**config.mk**
```make
export PLATFORM = asap7
export DESIGN_NAME = fetch_unit
export DESIGN_NICKNAME = d
export VERILOG_FILES = /design/src/rtl/riscv_pkg.sv /design/src/rtl/fetch_fifo.sv /design/src/rtl/fetch_unit.sv
export SDC_FILE = /design/constraint.sdc
export NUM_CORES = 1
export LEC_CHECK = 0
export BUFFER_PORTS_ARGS = -buffer_cell BUFx4_ASAP7_75t_R
export CORE_MARGIN = 2.5
export CORE_UTILIZATION = 55
export CORNER = TC
export CTS_CLUSTER_DIAMETER = 8
export DETAILED_ROUTE_END_ITERATION = 8
export GPL_TIMING_DRIVEN = 0
export MAX_ROUTING_LAYER = M5
export PLACE_DENSITY = 0.8
export SLEW_MARGIN = 25
export SYNTH_ARGS = -nofsm -noshare
export SYNTH_HDL_FRONTEND = slang
export SYNTH_SLANG_ARGS = --single-unit
export TNS_END_PERCENT = 30
```
**constraint.sdc**
```tcl
# times in ps, capacitances in fF
create_clock -name clk -period 650 [get_ports clk]
set_input_delay 32.5 -clock clk [delete_from_list [all_inputs] [get_ports clk]]
set_output_delay 32.5 -clock clk [all_outputs]
set_load 5 [all_outputs]
```
**src/rtl/riscv_pkg.sv**
```systemverilog
// Shared RISC-V front-end definitions: XLEN, the canonical NOP and the fetch-entry
// record that travels from fetch to decode.
package riscv_pkg;

   localparam int XLEN = 32;
   localparam logic [31:0] INST_NOP = 32'h0000_0013;

   typedef struct packed {
      logic [XLEN-1:0] pc;
      logic [31:0]     inst;
      logic            fault;
   } fetch_entry_t;

   localparam fetch_entry_t ENTRY_RESET = '{pc: '0, inst: INST_NOP, fault: 1'b0};

endpackage

```
**src/rtl/fetch_fifo.sv**
```systemverilog
// Synchronous fetch buffer with flush. The head is read straight from storage registers,
// so nothing pushed in a cycle is visible on rdata before the following cycle.
module fetch_fifo
   import riscv_pkg::*;
#(
   parameter int DEPTH = 2
) (
   input  logic         clk,
   input  logic         rst_n,
   input  logic         flush,
   input  logic         push,
   input  fetch_entry_t wdata,
   input  logic         pop,
   output fetch_entry_t rdata,
   output logic         full,
   output logic         empty
);

   localparam int AW = $clog2(DEPTH);

   fetch_entry_t  mem [DEPTH];
   logic [AW:0]   wr_ptr;
   logic [AW:0]   rd_ptr;

   // Pointers carry one extra wrap bit to tell full from empty.
   assign empty = (wr_ptr == rd_ptr);
   assign full  = (wr_ptr[AW] != rd_ptr[AW]) && (wr_ptr[AW-1:0] == rd_ptr[AW-1:0]);
   assign rdata = mem[rd_ptr[AW-1:0]];

   always_ff @(posedge clk or negedge rst_n) begin
      if (!rst_n) begin
         wr_ptr <= '0;
         rd_ptr <= '0;
         for (int i = 0; i < DEPTH; i++) begin
            mem[i] <= ENTRY_RESET;
         end
      end else if (flush) begin
         wr_ptr <= '0;
         rd_ptr <= '0;
      end else begin
         if (push) begin
            mem[wr_ptr[AW-1:0]] <= wdata;
            wr_ptr              <= wr_ptr + 1'b1;
         end
         if (pop && !empty) begin
            rd_ptr <= rd_ptr + 1'b1;
         end
      end
   end

endmodule

```
**src/rtl/fetch_unit.sv**
```systemverilog
// Instruction fetch stage: PC register, combinational imem lookup, FB_DEPTH-entry buffer
// toward decode. Optional macro FETCH_FAULT_EN enables misaligned/out-of-range fault tagging.
module fetch_unit
   import riscv_pkg::*;
#(
   parameter logic [XLEN-1:0] RESET_PC  = 32'h0000_0000,
   parameter int              MEM_NBYTE = 4096,
   parameter int              FB_DEPTH  = 2
) (
   input  logic            clk,
   input  logic            rst_n,
   output logic [XLEN-1:0] imem_addr,
   input  logic [31:0]     imem_inst,
   input  logic            redirect_valid,
   input  logic [XLEN-1:0] redirect_pc,
   output logic            out_valid,
   input  logic            out_ready,
   output logic [XLEN-1:0] out_pc,
   output logic [31:0]     out_inst,
   output logic            out_fault
);

   if ((FB_DEPTH < 2) || ((FB_DEPTH & (FB_DEPTH - 1)) != 0) || ((MEM_NBYTE % 4) != 0)) begin : g_bad_cfg
      $error("fetch_unit: FB_DEPTH must be a power of two >= 2 and MEM_NBYTE a multiple of 4");
   end

   logic [XLEN-1:0] pc;
   logic [XLEN-1:0] target;
   logic            full;
   logic            empty;
   logic            pop;
   logic            push;
   logic            can_fetch;
   fetch_entry_t    wentry;
   fetch_entry_t    head;

   assign imem_addr = pc;

   // Redirect wins over everything: the flush also blocks this cycle's push and pop.
   assign pop       = ~empty & out_ready & ~redirect_valid;
   assign can_fetch = ~redirect_valid & (~full | pop);

`ifdef FETCH_FAULT_EN
   localparam logic [XLEN-1:0] LAST_PC = XLEN'(MEM_NBYTE - 4);

   logic halted;
   logic bad_pc;

   assign bad_pc = (pc[1:0] != 2'b00) || (pc > LAST_PC);
   assign push   = can_fetch & ~halted;
   assign wentry = '{pc: pc, inst: (bad_pc ? INST_NOP : imem_inst), fault: bad_pc};
   assign target = redirect_pc;

   // A faulting fetch is the last one until software redirects somewhere sane.
   always_ff @(posedge clk or negedge rst_n) begin
      if (!rst_n) begin
         halted <= 1'b0;
      end else if (redirect_valid) begin
         halted <= 1'b0;
      end else if (push && bad_pc) begin
         halted <= 1'b1;
      end
   end
`else
   assign push   = can_fetch;
   assign wentry = '{pc: pc, inst: imem_inst, fault: 1'b0};
   assign target = {redirect_pc[XLEN-1:2], 2'b00};
`endif

   always_ff @(posedge clk or negedge rst_n) begin
      if (!rst_n) begin
         pc <= RESET_PC;
      end else if (redirect_valid) begin
         pc <= target;
      end else if (push) begin
         pc <= pc + XLEN'(4);
      end
   end

   fetch_fifo #(
      .DEPTH (FB_DEPTH)
   ) u_fifo (
      .clk   (clk),
      .rst_n (rst_n),
      .flush (redirect_valid),
      .push  (push),
      .wdata (wentry),
      .pop   (pop),
      .rdata (head),
      .full  (full),
      .empty (empty)
   );

   assign out_valid = ~empty;
   assign out_pc    = head.pc;
   assign out_inst  = head.inst;
   // Without fault tagging every stored fault bit is zero, so this is constant 0.
   assign out_fault = head.fault;

endmodule

```
**asap7_excerpts/config.mk**
```make
# From asap7/config.mk (excerpt)
# A value set with ?= is a default, which the design's own settings replace.
export DONT_USE_CELLS          = *x1p*_ASAP7* *xp*_ASAP7*
export DONT_USE_CELLS          += SDF* ICG*
export IO_PLACER_H             ?= M4
export IO_PLACER_V             ?= M5
export PLACE_DENSITY ?= 0.60
export MIN_ROUTING_LAYER       ?= M2
export MIN_CLK_ROUTING_LAYER   ?= M4
export MAX_ROUTING_LAYER       ?= M7
```
**asap7_excerpts/tech.lef**
```lef
# From asap7/lef/asap7_tech_1x_201209.lef (excerpt)
LAYER M2
  TYPE ROUTING ;
  DIRECTION HORIZONTAL ;
  WIDTH 0.018 ;
  PITCH 0.045 0.036 ;
END M2
LAYER M3
  TYPE ROUTING ;
  DIRECTION VERTICAL ;
  PITCH 0.036 ;
  WIDTH 0.018 ;
END M3
LAYER M4
  TYPE ROUTING ;
  DIRECTION HORIZONTAL ;
  PITCH 0.048 ;
  WIDTH 0.024 ;
END M4
LAYER M5
  TYPE ROUTING ;
  DIRECTION VERTICAL ;
  PITCH 0.048 ;
  WIDTH 0.024 ;
END M5
LAYER M6
  TYPE ROUTING ;
  DIRECTION HORIZONTAL ;
  PITCH 0.064 ;
  WIDTH 0.032 ;
END M6
LAYER M7
  TYPE ROUTING ;
  DIRECTION VERTICAL ;
  PITCH 0.064 ;
  WIDTH 0.032 ;
  TYPE ROUTING ;
  DIRECTION VERTICAL ;
END M7
# From asap7/lef/asap7sc7p5t_28_R_1x_220121a.lef (excerpt)
SITE asap7sc7p5t
  CLASS CORE ;
  SIZE 0.054 BY 0.270 ;
END asap7sc7p5t
```
**asap7_excerpts/setRC.tcl**
```tcl
# From asap7/setRC.tcl (excerpt)
# Resistance in kohm and capacitance in fF, per um of wire. Final timing uses extracted values instead.
set_layer_rc -layer M2 -resistance 4.62311E-02 -capacitance 1.84542E-01
set_layer_rc -layer M3 -resistance 3.63251E-02 -capacitance 1.53955E-01
set_layer_rc -layer M4 -resistance 2.03083E-02 -capacitance 1.89434E-01
set_layer_rc -layer M5 -resistance 1.93005E-02 -capacitance 1.71593E-01
set_layer_rc -layer M6 -resistance 1.18619E-02 -capacitance 1.76146E-01
set_layer_rc -layer M7 -resistance 1.25311E-02 -capacitance 1.47030E-01
set_wire_rc -signal -resistance 3.23151E-02 -capacitance 1.73323E-01
set_wire_rc -clock -resistance 5.13971E-02 -capacitance 1.44549E-01
```
**asap7_excerpts/cells.lib**
```liberty
/* Parts of the Liberty data used for synthesis and timing (excerpt, values as in the source).
   Cells: for some kinds of gate, the type with the most instances after synthesis (run 1). It also
   covers part of the worst setup path after synthesis (run 1). Some of that path's arcs have their
   delay table, in full. All files have the units and conditions of the first. Other cells,
   attributes and tables are omitted. */
/* asap7/lib/NLDM/asap7sc7p5t_INVBUF_RVT_TT_nldm_220122.lib.gz */
library (asap7sc7p5t_INVBUF_RVT_TT_nldm_211120) {
  delay_model : table_lookup;
  capacitive_load_unit (1,ff);
  leakage_power_unit : "1pW";
  time_unit : "1ps";
  voltage_unit : "1V";
  input_threshold_pct_fall : 50;
  input_threshold_pct_rise : 50;
  nom_temperature : 25;
  nom_voltage : 0.7;
  output_threshold_pct_fall : 50;
  output_threshold_pct_rise : 50;
  slew_lower_threshold_pct_fall : 10;
  slew_lower_threshold_pct_rise : 10;
  slew_upper_threshold_pct_fall : 90;
  slew_upper_threshold_pct_rise : 90;
  operating_conditions (PVT_0P7V_25C) {
    process : 1;
    temperature : 25;
    voltage : 0.7;
  }
  cell (INVx1_ASAP7_75t_R) {
    area : 0.04374;
    leakage_power () {
      value : 51.1588;
    }
    pin (Y) {
      direction : output;
      function : "!A";
      max_capacitance : 46.08;
    }
    pin (A) {
      direction : input;
      capacitance : 0.619928;
    }
  }
}
/* asap7/lib/NLDM/asap7sc7p5t_OA_RVT_TT_nldm_211120.lib.gz */
library (asap7sc7p5t_OA_RVT_TT_nldm_211120) {
  cell (OA21x2_ASAP7_75t_R) {
    area : 0.10206;
    leakage_power () {
      value : 177.822;
    }
    pin (Y) {
      direction : output;
      function : "(A1 * B) + (A2 * B)";
      max_capacitance : 92.16;
    }
    pin (A1) {
      direction : input;
      capacitance : 0.554684;
    }
    pin (A2) {
      direction : input;
      capacitance : 0.584891;
    }
    pin (B) {
      direction : input;
      capacitance : 0.572654;
    }
  }
}
/* asap7/lib/NLDM/asap7sc7p5t_SEQ_RVT_TT_nldm_220123.lib */
library (asap7sc7p5t_SEQ_RVT_TT_nldm_220123) {
  lu_table_template (delay_template_7x7) {
    variable_1 : input_net_transition;
    variable_2 : total_output_net_capacitance;
  }
  cell (DFFASRHQNx1_ASAP7_75t_R) {
    area : 0.37908;
    leakage_power () {
      value : 288.555;
    }
    pin (QN) {
      direction : output;
      function : "IQN";
      max_capacitance : 46.08;
      timing () {
        related_pin : "CLK";
        timing_sense : non_unate;
        timing_type : rising_edge;
        cell_fall (delay_template_7x7) {
          index_1 ("5, 10, 20, 40, 80, 160, 320");
          index_2 ("0.72, 1.44, 2.88, 5.76, 11.52, 23.04, 46.08");
          values ( \
            "52.3163, 58.133, 67.2161, 80.6453, 102.26, 141.037, 216.121", \
            "54.0278, 59.8579, 68.9454, 82.3745, 103.994, 142.767, 217.848", \
            "57.3852, 63.2169, 72.3062, 85.7377, 107.359, 146.133, 221.215", \
            "63.0432, 68.8819, 77.9739, 91.4094, 113.046, 151.79, 226.828", \
            "71.2421, 77.1001, 86.1947, 99.6339, 121.274, 160.028, 235.072", \
            "82.509, 88.3227, 97.4044, 110.844, 132.466, 171.227, 246.26", \
            "97.6352, 103.419, 112.47, 125.896, 147.549, 186.348, 261.403" \
          );
        }
      }
    }
    pin (CLK) {
      direction : input;
      capacitance : 0.462899;
    }
    pin (D) {
      direction : input;
      capacitance : 0.561679;
    }
    pin (RESETN) {
      direction : input;
      capacitance : 0.73979;
    }
    pin (SETN) {
      direction : input;
      capacitance : 1.07945;
    }
    ff (IQN,IQNN) {
      clear : "!SETN";
      clocked_on : "CLK";
      next_state : "!D";
      preset : "!RESETN";
    }
  }
}
/* asap7/lib/NLDM/asap7sc7p5t_SIMPLE_RVT_TT_nldm_211120.lib.gz */
library (asap7sc7p5t_SIMPLE_RVT_TT_nldm_211120) {
  lu_table_template (delay_template_7x7_x1) {
    variable_1 : input_net_transition;
    variable_2 : total_output_net_capacitance;
  }
  cell (NAND2x1_ASAP7_75t_R) {
    area : 0.08748;
    leakage_power () {
      value : 91.2355;
    }
    pin (Y) {
      direction : output;
      function : "(!A) + (!B)";
      max_capacitance : 46.08;
    }
    pin (A) {
      direction : input;
      capacitance : 0.990183;
    }
    pin (B) {
      direction : input;
      capacitance : 0.990331;
    }
  }
  cell (OR5x1_ASAP7_75t_R) {
    area : 0.11664;
    pin (Y) {
      direction : output;
      function : "(A) + (B) + (C) + (D) + (E)";
      max_capacitance : 46.08;
      timing () {
        related_pin : "C";
        timing_sense : positive_unate;
        timing_type : combinational;
        cell_fall (delay_template_7x7_x1) {
          index_1 ("5, 10, 20, 40, 80, 160, 320");
          index_2 ("0.72, 1.44, 2.88, 5.76, 11.52, 23.04, 46.08");
          values ( \
            "43.0348, 47.5751, 54.8242, 66.6973, 87.219, 125.387, 200.241", \
            "44.1317, 48.6544, 55.9246, 67.7961, 88.3239, 126.508, 201.35", \
            "46.1618, 50.6988, 57.9767, 69.8347, 90.3825, 128.526, 203.373", \
            "50.0224, 54.5835, 61.8386, 73.7033, 94.2386, 132.428, 207.255", \
            "56.4011, 61.1034, 68.5777, 80.5696, 101.269, 139.418, 214.275", \
            "65.8652, 70.776, 78.4537, 90.8087, 111.851, 150.493, 225.353", \
            "80.3674, 85.7189, 93.9004, 106.673, 128.13, 166.921, 242.318" \
          );
        }
      }
    }
    pin (A) {
      direction : input;
      capacitance : 0.516661;
    }
    pin (B) {
      direction : input;
      capacitance : 0.469667;
    }
    pin (C) {
      direction : input;
      capacitance : 0.468006;
    }
    pin (D) {
      direction : input;
      capacitance : 0.468636;
    }
    pin (E) {
      direction : input;
      capacitance : 0.505944;
    }
  }
}
```
**After elaboration in Yosys (flattened, before gate mapping)**

Index checks and enable logic that the tools add are counted.
Widths: inputs -> output; s select.

- Register bits: 166
- Input port bits: 68
- Output and inout port bits: 98
- Word-level logic and storage cells: 46

- Add/sub/neg operators: 3
- Magnitude comparators: 3
- Equal/unequal tests: 3
- Muxes and demuxes: 12
- Bitwise gates (word level): 9
- Reduce and logical (&&, ||, !) cells: 7

Operator list:

| cell | number |
|---|---|
| $mux 65 | 4 |
| $bwmux 130 | 1 |
| $demux 65 s1 | 1 |
| $mux 32 | 2 |
| $add 32x3->32 const B | 1 |
| $mux 2 | 4 |
| $add 2x1->2 const B | 2 |
| $ge 2x2->1 const B | 2 |
| $not 1->2 | 2 |
| $reduce_bool 2->1 | 2 |
| $and 1x1->1 | 3 |
| $logic_and 1x1->1 | 3 |
| $not 1->1 | 3 |
| $eq 2x2->1 | 1 |
| $lt 2x1->1 const B | 1 |
| $reduce_and 2->1 | 1 |
| $eq 1x1->1 | 1 |
| $logic_not 1->1 | 1 |
| $ne 1x1->1 | 1 |
| $or 1x1->1 | 1 |

**Depth between registers and ports, before layout**

Gate-level depths: netlist (run 1).

- Depth after elaboration: 8
- Mapped depth: 9
- Mapped depth without buffers: 5

**By module**

From an unflattened synthesis (run 1), not the netlist that was laid out.

- Cell total of the unflattened synthesis: 963
- Area, all modules: 131.089 sq um

Modules (own cells, without submodules):

| module | times used | cells each | area an instance (sq um) | seq. area each (sq um) |
|---|---|---|---|---|
| fetch_fifo | 1 | 753 | 103.124 | 50.797 |
| fetch_unit | 1 | 210 | 27.964 | 11.372 |

**Worst setup path before layout (run 1)**

No wires, ideal clock.

- Path kind: reg2reg
- Start point: register pc[7], in the netlist imem_addr[7]
- End point: register pc[31], in the netlist imem_addr[31]
- Setup time: 18.8 ps
- Arrival: 281.0 ps
- Data required time: 631.2 ps
- Slack: 350.2 ps
- Stages on the path, launching flop included: 7
- Buffers on the path: 1
- Clock period less this slack: 299.8 ps
- Cells stage by stage: DFFASRHQNx1 BUFx6f OR5x1 OR4x2 OR5x2 XNOR2x1 AO21x2

- Word-level cells in the longest chain between the ends: 3

RTL lines:

| item | line | source |
|---|---|---|
| from (decl) | fetch_unit.sv:27 | `logic [XLEN-1:0] pc;` |
| from (signal assigned) | fetch_unit.sv:74 | `pc <= target;` |
| from (signal assigned) | fetch_unit.sv:76 | `pc <= pc + XLEN'(4);` |
| $add 32x3->32 | fetch_unit.sv:76 |  |
| $mux 32 | fetch_unit.sv:75 | `end else if (push) begin` |
| $mux 32 | fetch_unit.sv:73 | `end else if (redirect_valid) begin` |

No other way between the ends. The select of a mux whose other input is x is not followed.
A chain may end at the register's enable or synchronous reset.

**Worst setup path in the final report (run 1)**

- Start point: register u_fifo.rd_ptr[0]
- End point: output port out_pc[11]

- Word-level cells in the longest chain between the ends: 4

RTL lines:

| item | line | source |
|---|---|---|
| from (decl) | fetch_fifo.sv:23 | `logic [AW:0] rd_ptr;` |
| from (signal assigned) | fetch_fifo.sv:46 | `rd_ptr <= rd_ptr + 1'b1;` |
| $not 1->2 (not written as such) | fetch_fifo.sv:28 | `assign rdata = mem[rd_ptr[AW-1:0]];` |
| $mux 65 (not written as such) (3 in a row) | fetch_fifo.sv:28 |  |
| to (decl) | fetch_unit.sv:18 | `output logic [XLEN-1:0] out_pc,` |

No other way between the ends. The select of a mux whose other input is x is not followed.

**Use of the excerpt's cells after synthesis (run 1)**

Instances and area:

| library cell | number | area (sq um) |
|---|---|---|
| DFFASRHQNx1 | 158 | 59.895 |
| OA21x2 | 128 | 13.064 |
| NAND2x1 | 128 | 11.197 |
| INVx1 | 94 | 4.112 |
| OR5x1 | 6 | 0.700 |
| other types (30) | 333 | 31.376 |
| all cells | 847 | 120.343 |

**Worst setup path after synthesis (run 1), arc by arc**

No wires, ideal clock.

- Path kind: reg2reg
- Launch clock arrival: 0.0 ps

Arc by arc:

| library cell | timing arc | edge in and out | slew at the input (ps) | load capacitance (fF) | arc delay (ps) | arrival at the output (ps) |
|---|---|---|---|---|---|---|
| DFFASRHQNx1 | CLK->QN | rise->fall | 0.0 | 1.20 | 54.5 | 54.5 |
| BUFx6f | A->Y | fall->fall | 25.6 | 5.03 | 24.6 | 79.1 |
| OR5x1 | C->Y | fall->fall | 10.8 | 2.12 | 52.3 | 131.4 |
| OR4x2 | B->Y | fall->fall | 26.5 | 3.84 | 55.0 | 186.4 |
| OR5x2 | C->Y | fall->fall | 26.0 | 1.52 | 57.9 | 244.3 |
| XNOR2x1 | B->Y | fall->rise | 20.1 | 0.57 | 13.4 | 257.6 |
| AO21x2 | A2->Y | rise->rise | 22.9 | 0.56 | 23.4 | 281.0 |

- Arrival: 281.0 ps
- Data required time: 631.2 ps
- Slack: 350.2 ps

==> out/metrics.yaml, run 1 <==
layout:
  fin_nets: 1378
  final_cell_count_no_fill: 1431
  syn_to_final_growth_pct: 34.4
  fillers: 1081
  diodes: 0
  drive_gt1_frac: 0.441
  final_common_cell: "BUFx2"
  final_cell_mix: "BUFx2 (168), BUFx4 (158), DFFASRHQNx1 (158), TIEHIx1 (158)"
clock_tree:
  numCtsBuffers: 17
  htree_num_levels: 4
  cts.sinks: 158
  cts_buffer_depth: 2
  path_clk_slew_ps: 16
  root_buffer: "BUFx4"
  cts_tree: "built"
  clock_latency_ps: 86
  cts_setup_buffers: 0
drt:
  initialDrtViolationCount: 169
  vias: 9370
  drc: 0
  wl_um: 3040
  wire_per_inst_um: 2.12
  via_per_inst: 6.55
  dr.pass1.iters: 4
  ant_nets: 0
placed_design:
  io_buffer_count: 158
  numPlacedInstances: 1277
  pre_cts_slack_ps: 314
  dp_hpwl_um: 2240
  place_congestion: 0.577
worst_setup_path:
  crit_start: "u_fifo.rd_ptr[0]"
  cp_cell_sequence: "BUFx3 -> BUFx2 -> BUFx2 -> NAND2x1 -> OA21x2 -> BUFx4"
  cp-end-kind: "output port"
  worstRegToRegCells: 7
  path_common_cell: "BUFx2"
  arrival_ps: 332
  ff2ff_setup_slack_ps: 304
  critPathMaxFanout: 10
  cp-start-kind: "register"
  path_delay_family: "buffers and inverters"
  rr_startpoint: "u_fifo.rd_ptr[1]"
  r2r_end: "u_fifo.mem[55]"
  critical_path.max_stage_delay_ps: 55
  crit_required_ps: 618
  crit_buf_inv: 4
  cpMaxStageDelayCell: "DFFASRHQNx1"
  crit_type: "reg -> out"
yosys:
  ys_warn_count: 1
  synthXorXnorAreaFrac: 0.0177
  synth_compound_area_frac: 0.202
  netlist_instances: 847
  avgSynthCellArea_um2: 0.142
  yosysTopAreaCell: "DFFASRHQNx1"
  synth_comb_area_leader: "simple AND/OR/NAND/NOR gates"
  ys_seq_area_frac: 0.498
  synth.distinct_cells: 35
  synthAdderAreaFrac: 0
  synthSimpleGateAreaFrac: 0.205
  synth_seq_cells: 158
  syn_area_um2: 120
  yosys.area.top_type_share: 0.498
  ys_top_cells_by_area: "DFFASRHQNx1 (50%), OA21x2 (11%), NAND2x1 (9.3%)"
die:
  die_h_um: 19.8
  core-area_um2: 215
  dieArea_um2: 392
  rows: 54
  fp.dieW_um: 19.8
  boundaryPins: 166
  initial_core_util: 0.560
power:
  leakage_nw: 116
  max-vdd-ir-drop_v: 0.00380
  power_density_nw_per_um2: 10500
timing:
  tns_ps: 0
  setup_violations: 0
  worstMarginPinSlew_ps: 106
  finalHoldViolations: 0
  slew_viol_final: 0
  setup_ws_ps: 285
  slew_headroom: 0.669
  fin_crit_ps: 365
  fin_worst_skew_ps: 6.95
  finalCritPeriodShare: 0.561
  max_freq_mhz: 2740
  rsz0062_at_grt: "no"
worst_hold_path:
  min-delay-start: "out_ready"
  whs_path_depth: 4
  worstHoldEndpoint: "u_fifo.rd_ptr[1]"
  hp-class: "in -> reg"
run_status:
  status: "complete, no violations"
global_routing:
  grt_first_pass_wirelength_um: 4660
  grt_max_degree: 62
  grt_pass1_vias: 8482
  track_usage: 0.122
  grt.overflow.total: 0
flow_run:
  drv_cap: 0
final cells by class:
cell class / count / area (µm²) / share of cell area
timing repair buffer: 283 / 26.4 / 0.163
tie: 163 / 7.13 / 0.0441
multi-input combinational: 530 / 51.2 / 0.317
inverter: 94 / 4.11 / 0.0254
sequential: 158 / 59.9 / 0.370
clock inverter: 12 / 1.06 / 0.00658
clock buffer: 20 / 3.72 / 0.0230
buffer: 63 / 5.04 / 0.0312
tap: 108 / 3.15 / 0.0195
worst max path at each step:
| stage | end | slack [ps] | depth (start not counted) |
|---|---|---|---|
| final | out_pc[11] | 285 | 6 |
| after global routing | out_pc[10] | 267 | 6 |
| after CTS | out_pc[10] | 284 | 6 |
| after detailed placement | u_fifo.mem[38] | 314 | 7 |
| after global placement | u_fifo.mem[63] | 316 | 7 |
| after floorplan | imem_addr[31] | 350 | 6 |
stage by stage:
step           hold WS (ps)   util  cell area [µm²]  power, mW
2_1_floorplan          5.83      -              127       1.19
3_3_place_gp           61.6  0.682              147       1.45
3_5_place_dp           23.5  0.689              148       1.46
4_1_cts               0.227  0.752              162       1.71
5_1_grt               0.811  0.752              162       1.76
6_report               4.25  0.752              162       1.70
logic make-up (layout without fill, tap and decap cells):
kind of cell / count (synthesis) / in the layout
AND/OR/NAND/NOR: 274 / 274
AO/OA/AOI/OAI: 243 / 243
flip-flops: 158 / 158
buffers and inverters: 157 / 472
XOR/XNOR: 13 / 13
other: 2 / 163
report_power, final:
group          switching [mW]  leakage [nW]  internal (mW)  total [mW]
Combinational           0.486          81.4          0.448       0.935
Sequential             0.0740          27.9          0.449       0.523
Clock                   0.116          6.73          0.126       0.242
cell usage after synthesis, drive strengths merged:
library cell,count
OAI22,1
OR5,7
AOI221,1
NAND2,128
XNOR2,12
AOI211,2
OA211,3
INV,94
AOI21,3
TIELO,1
AND4,1
NOR3,2
OR3,17
XOR2,1
AND2,50
DFFASRHQN,158
NOR2,37
OAI21,9
AND3,8
OR2,5
OR4,19
TIEHI,1
AO22,9
BUF,63
AO21,87
OA21,128
worst min-delay path: cells and delay by family:
kind	cells	cell delay, ps
buffers and inverters	1	24
AOI/OAI and AO/OA	1	11
and+or+nand+nor	2	36
state kept, by name, summed over array words and instances, names as in the netlist:
register,count
u_fifo.rd_ptr,2
imem_addr,30
u_fifo.mem,124
u_fifo.wr_ptr,2
metal layers:
metal	wire (µm)	GRT usage	up-vias	share of wire
M1	-	-	3500	-
M2	1010	0.207	5025	0.33
M3	1450	0.184	745	0.48
M4	470	0.0453	100	0.15
M5	106	0.0216	0	0.035
M6	0	-	0	0
M7	0	-	-	0
timing repair:
action / in CTS / in global routing
resized for setup: 0 / 0
hold buffers: 121 / 1
endpoints found under the hold margin: 157 / 1
endpoints found under the setup margin: 0 / 0
Note: power is estimated with default switching activity, not from simulation.
==> run 2: changes to the inputs <==
==> constraint.sdc (replaced) <==
# times in ps, capacitances in fF
create_clock -name clk -period 360 [get_ports clk]
set_input_delay 18 -clock clk [delete_from_list [all_inputs] [get_ports clk]]
set_output_delay 18 -clock clk [all_outputs]
set_load 5 [all_outputs]
==> run 2 against run 1 <==
  * Largest power group unchanged
  * Sequential power up 81%
  * Critical endpoint is now out_pc[10]
  * Global-route usage up 0.49 points
  * Clock skew up 0.14 ps
==> out/metrics.yaml, run 2 (same netlist as run 1, synthesis figures left out) <==
worst_hold_path:
  worstHoldEndpoint: "u_fifo.rd_ptr[1]"
  min-delay-start: "out_ready"
  whs_path_depth: 5
  hp-class: "in -> reg"
drt:
  vias: 9728
  wl_um: 3170
  dr.pass1.iters: 4
  ant_nets: 0
  initialDrtViolationCount: 224
  wire_per_inst_um: 2.12
  via_per_inst: 6.50
  drc: 0
die:
  boundaryPins: 166
  initial_core_util: 0.560
  rows: 54
  die_h_um: 19.8
  dieArea_um2: 392
  core-area_um2: 215
  fp.dieW_um: 19.8
layout:
  final_common_cell: "BUFx2"
  largest_register_ffs: 124
  final_cell_count_no_fill: 1496
  syn_to_final_growth_pct: 38.3
  fin_nets: 1443
  final_cell_mix: "BUFx2 (231), BUFx4 (158), DFFASRHQNx1 (158), TIEHIx1 (158)"
  diodes: 0
  drive_gt1_frac: 0.468
  largest_register: "u_fifo.mem"
  fillers: 1054
worst_setup_path:
  cp.depth: 6
  critical_path.max_stage_delay_ps: 56
  crit_buf_inv: 4
  cp_cell_sequence: "BUFx3 -> BUFx2 -> BUFx3 -> NAND2x1 -> OA21x2 -> BUFx4"
  crit_required_ps: 342
  cp-end-kind: "output port"
  worstRegToRegCells: 7
  arrival_ps: 325
  cp-start-kind: "register"
  r2r_end: "imem_addr[25]"
  rr_startpoint: "imem_addr[8]"
  critPathMaxFanout: 10
  ff2ff_setup_slack_ps: 19
  crit_type: "reg -> out"
  cpMaxStageDelayCell: "DFFASRHQNx1"
  path_delay_family: "buffers and inverters"
  path_common_cell: "BUFx3"
global_routing:
  track_usage: 0.127
  grt_first_pass_wirelength_um: 4860
  grt.overflow.total: 0
  grt_max_degree: 62
  grt_pass1_vias: 8969
clock_tree:
  cts_setup_buffers: 0
  root_buffer: "BUFx4"
  cts_tree: "built"
  cts_buffer_depth: 2
  numCtsBuffers: 17
  cts.sinks: 158
  htree_num_levels: 4
  clock_latency_ps: 86
  path_clk_slew_ps: 17
placed_design:
  place_congestion: 0.577
  pre_cts_slack_ps: 24.2
  dp_hpwl_um: 2240
  io_buffer_count: 158
  numPlacedInstances: 1277
timing:
  rsz0062_at_grt: "no"
  timing.hold.ws_ps: 5.50
  slew_headroom: 0.692
  fin_worst_skew_ps: 7.09
  fin_crit_ps: 343
  max_freq_mhz: 2920
  finalHoldViolations: 0
  tns_ps: 0
  setup_violations: 0
  worstMarginPinSlew_ps: 98.5
  setup_ws_ps: 17.3
  finalCritPeriodShare: 0.952
  slew_viol_final: 0
power:
  max-vdd-ir-drop_v: 0.00778
  leakage_nw: 121
  power_frac_clock: 0.140
  netSwitchingPower_mw: 1.24
  p_int_mw: 1.89
  seqPwrFrac: 0.301
  switching_share: 0.397
  power.share.combinational: 0.559
  power_density_nw_per_um2: 18900
run_status:
  status: "complete, no violations"
flow_run:
  drv_cap: 0
[run 2: cell type report]
type,instances,area (µm²),share of cell area
inverters,94,4.11,0.0247
well taps,108,3.15,0.0189
flip-flops and latches,158,59.9,0.360
multi-input cells,530,51.2,0.308
repair buffers,348,31.1,0.187
tie cells,163,7.13,0.0428
plain buffers,63,5.07,0.0305
clock inverters,12,1.06,0.00639
clock buffers,20,3.72,0.0223
[run 2: timing repair]
item	4_1_cts	5_1_grt
gates resized for setup	0	3
endpoints found under the hold margin	198	1
endpoints found under the setup margin	0	19
hold buffers	186	1
[run 2: worst register-to-register path, stage by stage (launching register included)]
cell and delay (ps):
DFFASRHQNx1 80, OR5x1 64, OR4x2 59, OR3x1 38, BUFx6f 23, OA21x2 26, AO22x2 25, BUFx2 18
[run 2: worst max path at each step]
stage | startpoint | endpoint | slack, ps
after floorplan | imem_addr[7] | imem_addr[31] | 60
after CTS | u_fifo.rd_ptr[0] | out_pc[10] | 9
after global routing | u_fifo.rd_ptr[0] | out_pc[10] | 2
after global placement | u_fifo.wr_ptr[1] | u_fifo.mem[63] | 26
after detailed placement | u_fifo.wr_ptr[1] | u_fifo.mem[38] | 24
final | u_fifo.rd_ptr[0] | out_pc[10] | 17
[run 2: metrics by stage]
step	total power [mW]	instance area (µm²)	util
final	3.14	166	0.775
after global routing	3.24	166	0.775
after global placement	2.61	147	0.682
after floorplan	2.15	127	-
after detailed placement	2.63	148	0.689
after CTS	3.14	166	0.774
[run 2: per-layer routing]
| metal | wire length (µm) | global-route usage | vias to the layer above | part of all wire |
|---|---|---|---|---|
| M1 | - | - | 3630 | - |
| M2 | 1020 | 0.210 | 5203 | 0.32 |
| M3 | 1560 | 0.198 | 793 | 0.49 |
| M4 | 481 | 0.0454 | 102 | 0.15 |
| M5 | 106 | 0.0217 | 0 | 0.033 |
| M6 | 0 | - | 0 | 0 |
| M7 | 0 | - | - | 0 |
[run 2: power groups by stage]
stage	Clock [mW]	Sequential [mW]	Combinational [mW]
detailed placement	0	0.955	1.67
floorplan	0	0.941	1.21
finish	0.439	0.945	1.75
global route	0.456	0.956	1.83
global placement	0	0.953	1.66
CTS	0.440	0.944	1.76
==> run 3: changes to the inputs <==
--- a/config.mk
+++ b/config.mk
@@ -7,13 +7,13 @@
 export LEC_CHECK = 0
 export BUFFER_PORTS_ARGS = -buffer_cell BUFx4_ASAP7_75t_R
 export CORE_MARGIN = 2.5
-export CORE_UTILIZATION = 55
+export CORE_UTILIZATION = 52
 export CORNER = TC
 export CTS_CLUSTER_DIAMETER = 8
 export DETAILED_ROUTE_END_ITERATION = 8
 export GPL_TIMING_DRIVEN = 0
 export MAX_ROUTING_LAYER = M5
-export PLACE_DENSITY = 0.8
+export PLACE_DENSITY = 0.79
 export SLEW_MARGIN = 25
 export SYNTH_ARGS = -nofsm -noshare
 export SYNTH_HDL_FRONTEND = slang
==> constraint.sdc (replaced) <==
# times in ps, capacitances in fF
create_clock -name clk -period 280 [get_ports clk]
set_input_delay 14 -clock clk [delete_from_list [all_inputs] [get_ports clk]]
set_output_delay 14 -clock clk [all_outputs]
set_load 5 [all_outputs]
==> run 3 against run 2 <==
  * The flow now finishes with violations (negative setup slack)
  * Register-to-register slack lost 51 ps
  * Clock-buffer cell count grew 1
  * Cell count grew 1.8%
  * Hold slack lost 1.4 ps
  * Global-route usage shrank 0.26 points
  * Core utilization shrank 0.16 points
  * Setup slack lost 50 ps
  * Sequential power grew 29%
  * Largest cell class unchanged
  * Largest power group unchanged
==> out/metrics.yaml, run 3 (same netlist as run 1, synthesis figures left out) <==
drt:
  wire_per_inst_um: 2.18
  vias: 9966
  wl_m4_um: 495
  initialDrtViolationCount: 255
  drc: 0
  wl_um: 3320
  dr.pass1.iters: 4
  ant_nets: 0
  via_per_inst: 6.54
  drt-m2-wl_um: 1070
  m3WireLength_um: 1660
worst_setup_path:
  cp-start-kind: "register"
  cp_cell_sequence: "BUFx6f -> XOR2x2 -> OR3x2 -> AND3x4 -> BUFx12f -> BUFx12f -> NAND2x1 -> OA21x2"
  arrival_ps: 378
  cp-end-kind: "register"
  path_delay_family: "simple AND/OR/NAND/NOR gates"
  cpMaxStageDelayCell: "DFFASRHQNx1"
  critical_path.max_stage_delay_ps: 65
  crit_buf_inv: 3
  path_common_cell: "BUFx12f"
  crit_required_ps: 345
  crit_type: "reg -> reg"
  critPathMaxFanout: 10
worst_hold_path:
  hp-class: "in -> reg"
global_routing:
  track_usage: 0.124
  grt_pass1_vias: 9115
  grt_max_degree: 60
  grt.overflow.total: 0
  grt_first_pass_wirelength_um: 4980
power:
  netSwitchingPower_mw: 1.66
  power_density_nw_per_um2: 24500
  max-vdd-ir-drop_v: 0.0101
  p_int_mw: 2.61
  p_total_mw: 4.27
  leakage_nw: 136
  seqPwrFrac: 0.285
  switching_share: 0.388
  power.share.combinational: 0.580
  power_frac_clock: 0.135
layout:
  final_cell_count_no_fill: 1523
  final_cell_mix: "BUFx2 (207), DFFASRHQNx1 (158), TIEHIx1 (158)"
  final_common_cell: "BUFx2"
  regArea_um2: 59.9
  fillers: 1023
  largest_register_ffs: 124
  drive_gt1_frac: 0.483
  largest_register: "u_fifo.mem"
  multi_input_area_um2: 51.8
  diodes: 0
  syn_to_final_growth_pct: 44.7
  fin_nets: 1468
clock_tree:
  numCtsBuffers: 17
  cts_tree: "built"
  clock_latency_ps: 86
  htree_num_levels: 4
  root_buffer: "BUFx4"
  cts.sinks: 158
  cts_buffer_depth: 2
  path_clk_slew_ps: 19
die:
  fp.dieW_um: 20.2
  die_h_um: 20.2
  rows: 55
  dieArea_um2: 409
  boundaryPins: 166
  core-area_um2: 225
  initial_core_util: 0.534
timing:
  finalHoldViolations: 0
  setup_violations: 210
  timing.hold.ws_ps: 4.07
  fin_worst_skew_ps: 6.94
  slew_viol_final: 0
  slew_headroom: 0.416
  max_freq_mhz: 3200
  finalCritPeriodShare: 1.12
  worstMarginPinSlew_ps: 187
  setup_ws_ps: -32.4
  rsz0062_at_grt: "yes"
  fin_crit_ps: 312
placed_design:
  pre_cts_slack_ps: -51.9
  numPlacedInstances: 1278
  io_buffer_count: 158
  dp_hpwl_um: 2260
  place_congestion: 0.588
flow_run:
  drv_cap: 0
run_status:
  violations: "negative setup slack"
  status: "complete, but fails checks"
[run 3: worst paths after layout]
path,startpoint,end,slack [ps],depth (start not counted)
worst max-delay path,u_fifo.rd_ptr[0],u_fifo.mem[61],-32,8
worst min-delay path,redirect_pc[6],imem_addr[6],4,5
worst max register to register,u_fifo.rd_ptr[0],u_fifo.mem[61],-32,8
worst min register to register,imem_addr[31],u_fifo.mem[64],65,2
max in group asynchronous,rst_n,u_fifo.mem[70],179,6
min in group asynchronous,rst_n,u_fifo.mem[59],12,5
[run 3: area by class of cell]
cell class / count / share of cell area
Sequential cell: 158 / 0.344
Tap cell: 110 / 0.0184
Inverter: 94 / 0.0237
Multi-Input combinational cell: 530 / 0.297
Timing Repair Buffer: 373 / 0.199
Clock buffer: 21 / 0.0224
Clock inverter: 11 / 0.00586
Buffer: 63 / 0.0483
Tie cell: 163 / 0.0409
[run 3: metal layers]
metal  GRT usage  vias to the layer above  part of all wire
M1             -                     3681                 -
M2         0.207                     5375              0.32
M3         0.200                      808              0.50
M4        0.0365                      102              0.15
M5        0.0185                        0             0.027
M6             -                        0                 0
M7             -                        -                 0
[run 3: what timing repair did]
action                     CTS  global route
setup buffers               12            10
hold endpoints to repair   194             1
setup endpoints to repair  212           216
gates cloned                 0             3
gates resized for setup     60           102
hold buffers               187             1
pin swaps                   10             6
[run 3: tightest hold or removal path, cell delays in order]
cell and delay [ps]:
BUFx2 15, BUFx4 24, BUFx2 18, AND2x2 18, AO21x1 18
[run 3: through the flow]
step,setup TNS (ps),util,instance area [µm²]
2_1_floorplan,-639,-,128
3_3_place_gp,-3806,0.652,147
3_5_place_dp,-4436,0.656,148
4_1_cts,-3366,0.752,170
5_1_grt,-5172,0.773,174
6_report,-3719,0.773,174
[run 3: power groups by stage]
stage	Combinational, mW	Clock [mW]	Sequential (mW)
final	2.48	0.575	1.22
after global routing	2.58	0.599	1.23
after CTS	2.28	0.578	1.21
after detailed placement	2.16	0	1.23
after global placement	2.14	0	1.22
after floorplan	1.56	0	1.21
